--- src/rtl/pipe_stage_reg.sv ---
// Reusable inter-stage pipeline register: valid/ready handshake, 2-entry skid buffer,
// flush, and a writeback-forwarding tap taken straight from the output entry.
//
// state | meaning
// EMPTY | no entry held, out_valid=0
// ONE   | main entry valid, skid empty
// FULL  | main and skid both valid, in_ready=0
module pipe_stage_reg #(
    parameter int                 DATA_W     = 32,
    parameter int                 RD_W       = 5,
    parameter int                 CTRL_W     = 2,
    parameter logic [CTRL_W-1:0]  CTRL_RESET = {CTRL_W{1'b0}}
) (
    input  logic              clk,
    input  logic              rst,
    input  logic              flush,
    input  logic              in_valid,
    output logic              in_ready,
    input  logic [RD_W-1:0]   in_rd_addr,
    input  logic [DATA_W-1:0] in_data,
    input  logic [CTRL_W-1:0] in_ctrl,
    output logic              out_valid,
    input  logic              out_ready,
    output logic [RD_W-1:0]   out_rd_addr,
    output logic [DATA_W-1:0] out_data,
    output logic [CTRL_W-1:0] out_ctrl,
    output logic              fwd_hit,
    output logic [RD_W-1:0]   fwd_rd_addr,
    output logic [DATA_W-1:0] fwd_data
);

    typedef enum logic [1:0] {
        EMPTY = 2'd0,
        ONE   = 2'd1,
        FULL  = 2'd2
    } state_t;

    state_t state;
    state_t state_next;

    logic              main_valid;
    logic              skid_valid;
    logic              in_fire;
    logic              out_fire;
    logic              load_main_in;
    logic              load_main_skid;
    logic              load_skid;

    logic [RD_W-1:0]   skid_rd_addr;
    logic [DATA_W-1:0] skid_data;
    logic [CTRL_W-1:0] skid_ctrl;

    always_ff @(posedge clk) begin
        if (rst) begin
            state <= EMPTY;
        end else begin
            state <= state_next;
        end
    end

    always_comb begin
        state_next = state;
        if (flush) begin
            state_next = EMPTY;
        end else begin
            case (state)
                EMPTY: if (in_fire) state_next = ONE;
                ONE: begin
                    if (in_fire && !out_fire)      state_next = FULL;
                    else if (!in_fire && out_fire) state_next = EMPTY;
                end
                FULL: if (out_fire) state_next = ONE;
                default: state_next = EMPTY;
            endcase
        end
    end

    // in_ready looks only at registered state and rst, so no combinational path from out_ready.
    always_comb begin
        main_valid     = (state == ONE) || (state == FULL);
        skid_valid     = (state == FULL);
        in_ready       = !rst && !skid_valid;
        out_valid      = main_valid;
        in_fire        = in_valid && in_ready;
        out_fire       = main_valid && out_ready;
        load_main_in   = !flush && in_fire && ((state == EMPTY) || ((state == ONE) && out_fire));
        load_skid      = !flush && in_fire && (state == ONE) && !out_fire;
        load_main_skid = !flush && (state == FULL) && out_fire;
    end

    // Payload registers only move on real transfers; flush leaves stale values in place.
    always_ff @(posedge clk) begin
        if (rst) begin
            out_rd_addr  <= '0;
            out_data     <= '0;
            out_ctrl     <= CTRL_RESET;
            skid_rd_addr <= '0;
            skid_data    <= '0;
            skid_ctrl    <= '0;
        end else begin
            if (load_main_in) begin
                out_rd_addr <= in_rd_addr;
                out_data    <= in_data;
                out_ctrl    <= in_ctrl;
            end else if (load_main_skid) begin
                out_rd_addr <= skid_rd_addr;
                out_data    <= skid_data;
                out_ctrl    <= skid_ctrl;
            end
            if (load_skid) begin
                skid_rd_addr <= in_rd_addr;
                skid_data    <= in_data;
                skid_ctrl    <= in_ctrl;
            end
        end
    end

    assign fwd_hit     = main_valid && out_ctrl[0] && (out_rd_addr != '0);
    assign fwd_rd_addr = out_rd_addr;
    assign fwd_data    = out_data;

endmodule

--- config.mk ---
export PLATFORM = asap7
export DESIGN_NAME = pipe_stage_reg
export DESIGN_NICKNAME = d
export VERILOG_FILES = /design/src/rtl/pipe_stage_reg.sv
export SDC_FILE = /design/constraint.sdc
export NUM_CORES = 1
export LEC_CHECK = 0
export BUFFER_PORTS_ARGS = -buffer_cell BUFx2_ASAP7_75t_R
export CAP_MARGIN = 10
export CORE_MARGIN = 1
export CORE_UTILIZATION = 48
export CORNER = TC
export CTS_BUF_LIST = BUFx16f_ASAP7_75t_R
export DETAILED_ROUTE_END_ITERATION = 12
export PLACE_DENSITY_LB_ADDON = 0.25
export SLEW_MARGIN = 30
export SYNTH_ARGS = -nofsm -noshare
export SYNTH_HDL_FRONTEND = slang
export SYNTH_SLANG_ARGS = --single-unit
--- constraint.sdc ---
# times in ps, capacitances in fF
create_clock -name clk -period 220 [get_ports clk]
set_input_delay 22 -clock clk [delete_from_list [all_inputs] [get_ports clk]]
set_output_delay 22 -clock clk [all_outputs]
set_load 0.5 [all_outputs]
# Word-level counts from Yosys, hierarchy flattened
# Index checks and enable logic that the tools add are counted.
# word_totals
out_inout_bits	79
reg_bits	80
input_bits	44
wordCells	49
# op_classes
n_reduce_logical	26
n_mux	11
eq_ne	5
# ops
op	n
$mux 32	2
$logic_and 1x1->1	14
$mux 2	6
$mux 5	2
$pmux 2 s3	1
$logic_not 1->1	5
$reduce_bool 5->1	1
$ne 3x3->1 const B	1
$reduce_and 3->1	1
$eq 2x1->1 const B	1
$eq 2x2->1 const B	1
$logic_not 2->1	1
$logic_or 1x1->1	2
$ne 2x1->1 const B	1
$ne 2x2->1 const B	1
$reduce_bool 2->1	1
$reduce_or 2->1	1

# Depth between registers and ports, before layout
# Gate-level depths: netlist (run 1).
# logic_depth
word_depth	9
ltp_mapped	8
depth_no_buf	4

# Worst setup path after synthesis (run 1)
# No wires, ideal clock.
# synth_path
path_kind	register to register
start	register state[1]
end	register out_data[19], in the netlist fwd_data[19]
required_time_ps	198.5
n_path_buf	3
period_less_slack_ps	246.0
path_stages_with_launch	8
arrival_ps	224.5
path_slack_ps	-26.0
setup_ps	21.5
path_cell_list	DFFHQNx1 INVx1 AND4x1 BUFx2 BUFx3 BUFx4f AOI22x1 AOI21x1
# synth_between
elab_chain_cells	7
elab_cells_between_ends	16
cone_classes	eq/ne (2); mux (1); reduce/logical (13)
# synth_rtl
element	line	text
start: declaration	38	state_t state;
start signal: assignment	57	state <= state_next;
$eq 2x2->1 or $eq 2x1->1 (tied branches)	--	
$logic_not 1->1 or $logic_or 1x1->1 (tied branches)	82, 80	
$logic_and 1x1->1 (on tied branches)	82, 85	
$logic_and 1x1->1 (on tied branches)	84, 86	
$logic_and 1x1->1 or $logic_or 1x1->1 (tied branches)	86	load_main_in = !flush && in_fire && ((state == EMPTY) || ((state == ONE) && out_fire));
$logic_and 1x1->1	86	
$mux 32 or $reduce_bool 2->1 (tied branches)	--	
end signal: assignment	103	out_data <= in_data;
end signal: assignment	107	out_data <= skid_data;
end: declaration	25	output logic [DATA_W-1:0] out_data,
# Parallel ways exist; a longest one is shown, timed or not.
# A chain may end at the register's enable or synchronous reset.

# Worst setup path in the final report (run 1)
# layout_path
start	register state[1]
end	output fwd_hit
# layout_between
elab_chain_cells	4
elab_cells_between_ends	5
cone_classes	eq/ne (2); reduce/logical (3)
# layout_rtl
element	line	text
$eq 2x1->1 or $eq 2x2->1 (tied branches)	80	main_valid = (state == ONE) || (state == FULL);
$logic_or 1x1->1 (*)	80	
$logic_and 1x1->1 (*) (2 in a row)	118	assign fwd_hit = main_valid && out_ctrl[0] && (out_rd_addr != '0);
end: declaration	27	output logic fwd_hit,
# Every way passes the cells marked *; elsewhere a longest branch is shown, timed or not.

==> results.yml, run 1 <==
outcome:
  outcome: "finished with violations"
  violations: "setup timing"
synthesis:
  synth.most_common_cell: "INVx1"
  syn_avg_cell_area_um2: 0.126
  ys.flop_type: "DFFHQNx1"
  synthArstFlopShare_pct: 0
  ys_seq_area_share_pct: 41.1
  netlist_area_um2: 56.7
  yosysTopAreaCell: "DFFHQNx1"
  synth_cells: 450
  synth_top_area_share_pct: 41.1
  synth_seq_cells: 80
  synth_area_leaders: "DFFHQNx1 (41%), AOI22x1 (10%), OA211x2 (8.2%)"
  yosys-top-cells-count: "INVx1 (83), DFFHQNx1 (80), BUFx2 (55)"
  synthesis.nets: 494
  yosysWarningCount: 1
  ys_types: 21
sta:
  setup_viol: 80
  finalClockSkew_ps: 3.52
  fin_crit_ps: 255
  rsz0062_at_grt: "true"
  final_max_slew_viol_count: 0
  slew_headroom_pct: 54.2
  layout_setup_ws_ps: -34.9
  tightest_slew_ps: 147
  holdWs_ps: 0.719
  hold_viol_final: 0
  fin_crit_sh_pct: 116
  max_freq_mhz: 3920
pwr:
  sw_frac_of_total_pct: 22.4
  comb_power_share_pct: 9.7
  vdd_ir_drop_max_v: 0.00756
  seq_power_share_pct: 45.2
  p_int_mw: 0.783
  switchingPower_mw: 0.226
  power.leakage_nw: 90.1
  clkPwrFrac_pct: 45.1
  powerDensity_nw_per_um2: 13300
critical_path:
  crit_fanout: 3
  endpoint_kind: "output pin"
  critPathBufInv: 4
  r2r_setup_slack_ps: -34
  cpLargestDelayFamily: "buffers and inverters"
  critPathRequiredTime_ps: 198
  crit_end: "fwd_hit"
  max_stage_delay_ps: 53
  path_class: "register to output pin"
  cp.arrival_ps: 233
  path_depth: 7
  cpMaxStageDelayCell: "DFFHQNx1"
  rr_startpoint: "state[1]"
  r2r_cells: 8
  path_common_cell: "BUFx3"
  startpoint_type: "register"
  rr_endpoint: "fwd_data[26]"
  crit_chain: "BUFx3 > BUFx6f > XOR2x2 > NAND2x1 > AO21x1 > INVx1 > BUFx3"
  startpoint: "state[1]"
clock_network:
  cts_tree: "done"
  clkSinkCount: 80
  clockBufferDepth: 2
  cts-root-buf: "BUFx16f"
  htree_num_levels: 3
  clkTransAtPathRegs_ps: 11
  clk_latency_ps: 47
  numCtsBuffers: 9
placement:
  hpwlAfterDp_um: 738
  place_area_um2: 63.8
  port_buffers: 122
  gp_congestion: 0.526
die:
  initial_core_util_pct: 49.9
  die_h_um: 12.9
  core_area_um2: 114
  dieWidth_um: 12.9
  row_count: 39
  ioPinCount: 123
  die-area_um2: 166
finish:
  drive_gt1_share_pct: 45.7
  fin_area_um2: 75.6
  fin_nets: 608
  diodes: 0
  syn_to_final_growth_pct: 33.2
grt:
  grt.busiest_layer: "M2"
  grt_pass1_wl_um: 2000
  grt_max_degree: 41
  m4_usage_pct: 3.00
  grt_overflow: 0
  grt_usage_pct: 9.39
  grt_use_m3_pct: 17.7
  grt_pass1_vias: 4201
  grt_use_m2_pct: 21.4
drt:
  first_pass_iters: 4
  drcViolationCount: 0
  antenna_left: 0
  initialDrtViolationCount: 29
  via_per_inst: 6.74
  wl_per_cell_um: 1.99
  vias: 4349
  routed_wl_um: 1280
job:
  cap_viol_max_count: 0
worst_hold_path:
  hp-class: "input pin to register"
==> stage by stage <==
step | instances | power, mW | util [%] | setup TNS, ps | setup slack [ps]
2_1_floorplan | 450 | 0.526 | - | -1387 | -22.1
3_3_place_gp | 594 | 0.556 | 56.1 | -848 | -16.8
3_5_place_dp | 594 | 0.557 | 56.1 | -1060 | -20.3
4_1_cts | 640 | 1.01 | 64.7 | -1348 | -37.6
5_1_grt | 645 | 1.03 | 66.5 | -2443 | -43.6
6_report | 645 | 1.01 | 66.5 | -2031 | -34.9
==> worst register-to-register path, delay by kind of cell, from the launching register on <==
kind                   cells  stage delay, ps
AND/OR/NAND/NOR            1              45
flip-flops                 1              53
AO/OA/AOI/OAI              2              28
buffers and inverters      5             108
==> cell families (layout without fill, tap and decap cells) <==
logic type      count (synthesis)  in the layout  share of synthesized area, %
compound gates                122            122                          27.1
buf+inv                       156            273                          17.4
simple gates                   91             91                          14.1
flops                          80             80                          41.1
xor+xnor                        1              1                         0.283
==> cell type report <==
type / instances / area, um2
repair buffers: 176 / 18.2
clock inverters: 5 / 0.248
flip-flops and latches: 80 / 23.3
fillers: 548 / 38.1
well taps: 78 / 2.27
clock buffers: 9 / 2.89
inverters: 83 / 3.65
multi-input cells: 214 / 25.0
==> flip-flops by register name (all words and copies together), names as in the netlist <==
register / count
state: 2
skid_ctrl: 2
skid_data: 32
fwd_rd_addr: 5
fwd_data: 32
skid_rd_addr: 5
out_ctrl: 2
==> worst min-delay path by stage <==
stage / from / to / slack (ps) / cells past startpoint
6_report: in_data[2] / fwd_data[2] / 0.7 / 3
5_1_grt: in_data[12] / fwd_data[12] / 0.2 / 3
4_1_cts: in_data[13] / fwd_data[13] / 0.1 / 3
3_5_place_dp: in_data[28] / fwd_data[28] / 51 / 3
3_3_place_gp: in_data[13] / fwd_data[13] / 50 / 3
2_1_floorplan: in_data[20] / fwd_data[20] / 30 / 2
==> layer usage <==
| metal | vias up | wire [um] |
|---|---|---|
| M1 | 1672 | - |
| M2 | 2302 | 490 |
| M3 | 289 | 593 |
| M4 | 86 | 134 |
| M5 | 0 | 65 |
| M6 | 0 | 0 |
| M7 | - | 0 |
==> power by group through the flow <==
stage	Clock (mW)	Combinational (mW)	Sequential [mW]
2_1_floorplan	0	0.0608	0.465
3_3_place_gp	0	0.0904	0.465
3_5_place_dp	0	0.0911	0.465
4_1_cts	0.457	0.0960	0.456
5_1_grt	0.471	0.103	0.456
6_report	0.455	0.0979	0.456
==> repair_timing <==
action	4_1_cts	5_1_grt
setup buffers	11	5
pin swaps	21	74
resized for setup	76	34
hold buffers	2	1
cloned	19	3
hold endpoints to repair	2	1
endpoints found under the setup margin	81	80
==> cell usage in the layout (no fill, tap or decap) <==
cell type / netlist / routed
NAND2x1: 42 / 17
BUFx4f: 5 / 2
BUFx16f: 0 / 9
OAI21x1: 2 / 2
AND2x2: 2 / 2
BUFx3: 6 / 16
AO21x1: 1 / 1
BUFx2: 55 / 123
AO22x1: 1 / 1
BUFx12f: 1 / 21
NOR2x1: 3 / 3
INVx1: 83 / 85
BUFx6f: 6 / 13
DFFHQNx1: 80 / 80
OA211x2: 40 / 40
AND4x1: 3 / 2
OR3x1: 39 / 39
INVx2: 0 / 3
AND4x2: 0 / 1
BUFx10: 0 / 1
XOR2x2: 1 / 1
OR2x2: 1 / 1
NAND2x2: 0 / 25
AOI22x1: 39 / 39
AOI21x1: 39 / 39
OR4x2: 0 / 1
No activity file was read; power rests on OpenSTA's default activity.
==> inputs of run 2 (changes only) <==
--- a/config.mk
+++ b/config.mk
@@ -10,7 +10,6 @@
 export CORE_MARGIN = 1
 export CORE_UTILIZATION = 48
 export CORNER = TC
-export CTS_BUF_LIST = BUFx16f_ASAP7_75t_R
 export DETAILED_ROUTE_END_ITERATION = 12
 export PLACE_DENSITY_LB_ADDON = 0.25
 export SLEW_MARGIN = 30
==> run 2 against run 1 <==
Net effect:
- the flow still finishes with violations (setup timing)
- register-to-register slack hardly changed
- critical path type unchanged
- critical endpoint unchanged
- final cell count is 11% higher
- via count is 8.8% higher
- design area is 4.6% higher
- sequential power is 2% lower
- clock skew is 0.93 ps higher
- combinational power is 24% higher
- critical path depth stayed put
- sequential cell count stayed put
==> results.yml, run 2 (synthesis gave the netlist of run 1 again) <==
outcome:
  outcome: "finished with violations"
  violations: "setup timing"
sta:
  holdWs_ps: 2.63
  slew_headroom_pct: 54.4
  layout_setup_ws_ps: -56.7
  tightest_slew_ps: 146
  fin_crit_ps: 277
  fin_tns_setup_ps: -2256
  setup_viol: 81
  hold_viol_final: 0
  max_freq_mhz: 3610
  finalClockSkew_ps: 4.45
  rsz0062_at_grt: "true"
  fin_crit_sh_pct: 126
  final_max_slew_viol_count: 0
finish:
  drive_gt1_share_pct: 51.8
  fin_area_um2: 79.1
  fin_cells: 719
  post-route-util_pct: 69.6
  layout_common_cells: "BUFx2 (203), INVx1 (82), DFFHQNx1 (80), OA211x2 (40)"
  diodes: 0
  fin_nets: 682
  layout_commonest_cell: "BUFx2"
  syn_to_final_growth_pct: 39.4
drt:
  first_pass_iters: 3
  routed_wl_um: 1360
  via_per_inst: 6.58
  wl_per_cell_um: 1.90
  antenna_left: 0
  vias: 4733
  initialDrtViolationCount: 68
  drcViolationCount: 0
placement:
  port_buffers: 122
  place_ws_ps: -20.3
  gp_congestion: 0.526
  hpwlAfterDp_um: 738
  place_inst: 594
  place_area_um2: 63.8
worst_hold_path:
  worstHoldStart: "rst"
  hp-class: "input pin to register"
  hold_end: "out_ctrl[0]"
  whs_path_depth: 3
critical_path:
  cpMaxStageDelayCell: "DFFHQNx1"
  rr_startpoint: "state[1]"
  path_common_cell: "BUFx3"
  critPathRequiredTime_ps: 198
  r2r_setup_slack_ps: -34
  endpoint_kind: "output pin"
  startpoint_type: "register"
  crit_chain: "BUFx3 > BUFx6f > XOR2x2 > NAND2x1 > AO21x1 > INVx1 > BUFx3"
  cp.arrival_ps: 255
  critPathBufInv: 4
  r2r_cells: 7
  path_class: "register to output pin"
  crit_fanout: 3
  max_stage_delay_ps: 58
  path_depth: 7
  cpLargestDelayFamily: "buffers and inverters"
  rr_endpoint: "skid_data[13]"
clock_network:
  clkSinkCount: 80
  numCtsBuffers: 9
  clkTransAtPathRegs_ps: 24
  clk_latency_ps: 63
  clockBufferDepth: 2
  cts-root-buf: "BUFx4"
  htree_num_levels: 3
  cts_tree: "done"
pwr:
  power_mw: 0.821
  vdd_ir_drop_max_v: 0.00561
  power.leakage_nw: 91.4
  powerDensity_nw_per_um2: 10400
die:
  row_count: 39
  die_h_um: 12.9
  die-area_um2: 166
  initial_core_util_pct: 49.9
  core_area_um2: 114
  ioPinCount: 123
  dieWidth_um: 12.9
grt:
  grt.busiest_layer: "M2"
  grt_use_m2_pct: 22.2
  grt_max_degree: 41
  grt_pass1_vias: 4485
  grt_usage_pct: 9.68
  grt_overflow: 0
  grt_pass1_wl_um: 2070
  m4_usage_pct: 2.80
  grt_use_m3_pct: 18.8
job:
  cap_viol_max_count: 0
run 2: changes by cell type in the layout (fill, tap and decap cells not counted):
| cell | previous run | this run |
|---|---|---|
| BUFx4 | 0 | 9 |
| INVx1 | 85 | 82 |
| AND2x4 | 0 | 1 |
| BUFx10 | 1 | 2 |
| NAND2x2 | 25 | 21 |
| NAND2x1 | 17 | 21 |
| BUFx2 | 123 | 203 |
| AND2x2 | 2 | 1 |
| INVx2 | 3 | 1 |
| BUFx4f | 2 | 3 |
| BUFx16f | 9 | 1 |
| BUFx6f | 13 | 9 |
run 2: timing repair:
| item | in CTS | in global routing |
|---|---|---|
| cloned | 17 | 4 |
| hold endpoints to repair | 79 | 4 |
| hold buffers | 76 | 4 |
| pin swaps | 19 | 92 |
| setup endpoints to repair | 81 | 81 |
| setup buffers | 9 | 2 |
| gates resized for setup | 58 | 41 |
run 2: where the power goes:
part           internal (mW)  total, mW  switching (mW)
sequential             0.441      0.447         0.00617
clock                  0.114      0.253           0.139
combinational         0.0656      0.121          0.0549
total                  0.621      0.821           0.200
run 2: how the worst max path moves through the flow:
stage                           endpoint  slack [ps]  startpoint
after floorplan             skid_ctrl[0]         -22    state[0]
after detailed placement  fwd_rd_addr[3]         -20    state[1]
final                            fwd_hit         -57    state[1]
after CTS                        fwd_hit         -57    state[1]
after global routing             fwd_hit         -68    state[1]
after global placement    fwd_rd_addr[1]         -17    state[1]
run 2: final cells by class:
type / instances / area (um2)
clock buffers: 14 / 1.46
fillers: 577 / 34.6
inverters: 83 / 3.65
multi-input cells: 214 / 24.8
flip-flops and latches: 80 / 23.3
well taps: 78 / 2.27
repair buffers: 250 / 23.6
run 2: worst min-delay path, stage by stage:
cell     delay, ps
BUFx2           19
BUFx3           27
AOI21x1         11
run 2: layer usage:
| metal | up-vias | wire length (um) |
|---|---|---|
| M1 | 1820 | - |
| M2 | 2520 | 516 |
| M3 | 315 | 637 |
| M4 | 78 | 150 |
| M5 | 0 | 57 |
| M6 | 0 | 0 |
| M7 | - | 0 |
==> inputs of run 3 (changes only) <==
==> constraint.sdc (replaced) <==
# times in ps, capacitances in fF
create_clock -name clk -period 230 [get_ports clk]
set_input_delay 23 -clock clk [delete_from_list [all_inputs] [get_ports clk]]
set_output_delay 23 -clock clk [all_outputs]
set_load 0.5 [all_outputs]
==> run 3 against run 2 <==
Net effect:
- critical endpoint unchanged
- sequential power fell by 4%
- the run still ends with setup timing unresolved
- global-route usage fell by 0.70 points
- worst hold slack got worse by 1.0 ps
- register-to-register slack improved by 3 ps
- largest cell class unchanged
- non-clock buffer count fell by 13
- utilization fell by 2.9 points
- first-iteration DRC count rose by 41%
- critical path depth fell by 1
- sequential cell count did not move
- critical path type unchanged
- setup slack improved by 21 ps
- combinational power fell by 7%
==> results.yml, run 3 (synthesis gave the netlist of run 1 again) <==
die:
  initial_core_util_pct: 49.9
  core_area_um2: 114
  die_h_um: 12.9
  row_count: 39
  die-area_um2: 166
  dieWidth_um: 12.9
  ioPinCount: 123
critical_path:
  cp.arrival_ps: 242
  cpMaxStageDelayCell: "DFFHQNx1"
  startpoint_type: "register"
  crit_fanout: 5
  critPathRequiredTime_ps: 207
  path_common_cell: "BUFx3"
  critPathBufInv: 3
  crit_chain: "BUFx3 > XOR2x2 > NAND2x1 > AO21x1 > INVx1 > BUFx3"
  path_class: "register to output pin"
  max_stage_delay_ps: 57
  cpLargestDelayFamily: "flip-flops"
  endpoint_kind: "output pin"
clock_network:
  cts-root-buf: "BUFx4"
  clk_latency_ps: 62
  clkTransAtPathRegs_ps: 24
  clkSinkCount: 80
  htree_num_levels: 3
  numCtsBuffers: 9
  clockBufferDepth: 2
  cts_tree: "done"
drt:
  drcViolationCount: 0
  via_per_inst: 6.37
  routed_wl_um: 1240
  antenna_left: 0
  drt-m2-wl_um: 450
  wl_per_cell_um: 1.75
  wl_m3_um: 608
  m4_length_um: 130
  first_pass_iters: 2
  vias: 4513
  initialDrtViolationCount: 96
grt:
  grt_pass1_vias: 4439
  grt_pass1_wl_um: 1980
  grt_overflow: 0
  grt_usage_pct: 8.98
  grt_max_degree: 36
pwr:
  switchingPower_mw: 0.196
  powerDensity_nw_per_um2: 10700
  sw_frac_of_total_pct: 24.1
  comb_power_share_pct: 13.9
  vdd_ir_drop_max_v: 0.00500
  power.leakage_nw: 81.5
  clkPwrFrac_pct: 33.4
  p_int_mw: 0.616
  seq_power_share_pct: 52.7
finish:
  multi_input_area_um2: 24.7
  diodes: 0
  drive_gt1_share_pct: 50.6
  fin_area_um2: 75.8
  syn_to_final_growth_pct: 33.6
  post-route-util_pct: 66.6
  layout_common_cells: "BUFx2 (195), INVx1 (82), DFFHQNx1 (80), OA211x2 (40)"
  fin_cells: 708
  nFillCells: 549
  layout_commonest_cell: "BUFx2"
  fin_nets: 669
  seq_area_um2: 23.3
sta:
  tightest_slew_ps: 161
  final_max_slew_viol_count: 0
  slew_headroom_pct: 49.7
  finalClockSkew_ps: 3.15
  fin_crit_ps: 265
  hold_viol_final: 0
  setup_viol: 81
  layout_setup_ws_ps: -35.3
  holdWs_ps: 1.60
  fin_tns_setup_ps: -1829
  rsz0062_at_grt: "true"
  max_freq_mhz: 3770
  fin_crit_sh_pct: 115
job:
  cap_viol_max_count: 0
placement:
  place_area_um2: 64.1
  place_inst: 597
  hpwlAfterDp_um: 776
  port_buffers: 122
  gp_congestion: 0.528
worst_hold_path:
  hp-class: "input pin to register"
outcome:
  outcome: "finished with violations"
  violations: "setup timing"
run 3: cell count changes in the layout (fill, tap and decap cells not counted):
cell     delta
BUFx4f      -1
BUFx4       +1
BUFx6f      +7
AND2x4      -1
BUFx16f     -1
AND2x2      +1
BUFx3       +3
BUFx12f    -16
BUFx10      +3
BUFx2       -8
NAND2x2     -2
NAND2x1     +2
INVx3       +1
run 3: metrics by stage:
step | power, mW | setup slack, ps
after floorplan | 0.502 | -12.1
final | 0.811 | -35.3
after global placement | 0.531 | -2.75
after detailed placement | 0.532 | -5.58
after global routing | 0.832 | -44.5
after CTS | 0.811 | -34.2
run 3: worst paths after layout:
| path | slack, ps | start | end | depth (start not counted) |
|---|---|---|---|---|
| hold reg to reg | 65 | fwd_data[9] | fwd_data[9] | 2 |
| setup / recovery | -35 | state[0] | fwd_hit | 6 |
| hold / removal | 2 | in_data[22] | fwd_data[22] | 4 |
| setup reg to reg | -31 | state[1] | skid_data[19] | 7 |
run 3: power by group through the flow:
stage	registers, mW	clock network, mW	logic, mW
6_report	0.428	0.271	0.113
5_1_grt	0.428	0.285	0.119
4_1_cts	0.428	0.273	0.110
3_5_place_dp	0.445	0	0.0866
3_3_place_gp	0.445	0	0.0858
2_1_floorplan	0.445	0	0.0572
run 3: area by class of cell:
| type | count | share of cell area (%) |
|---|---|---|
| Clock buffer | 15 | 2.25 |
| Clock inverter | 1 | 0.0962 |
| Inverter | 83 | 4.81 |
| Multi-Input combinational cell | 214 | 32.6 |
| Sequential cell | 80 | 30.8 |
| Tap cell | 78 | 3.00 |
| Timing Repair Buffer | 237 | 26.5 |
run 3: metal layers:
layer  part of all wire, %  vias up  GRT usage (%)
M1                       -     1796              -
M2                      36     2373           18.7
M3                      49      278           18.5
M4                      10       66           3.41
M5                     4.3        0           3.27
M6                       0        0              0
M7                       0        -              0
run 3: timing repair:
item,CTS,global route
setup buffers,6,4
hold endpoints to repair,79,6
gates cloned,6,5
gates resized for setup,41,21
pin swaps,14,14
setup endpoints to repair,67,81
hold buffers,68,6
run 3: worst register-to-register path: cells and delay by family (launching register included):
kind            cells  stage delay [ps]
buf+inv             4               95
simple gates        2               73
flops               1               58
compound gates      1               31
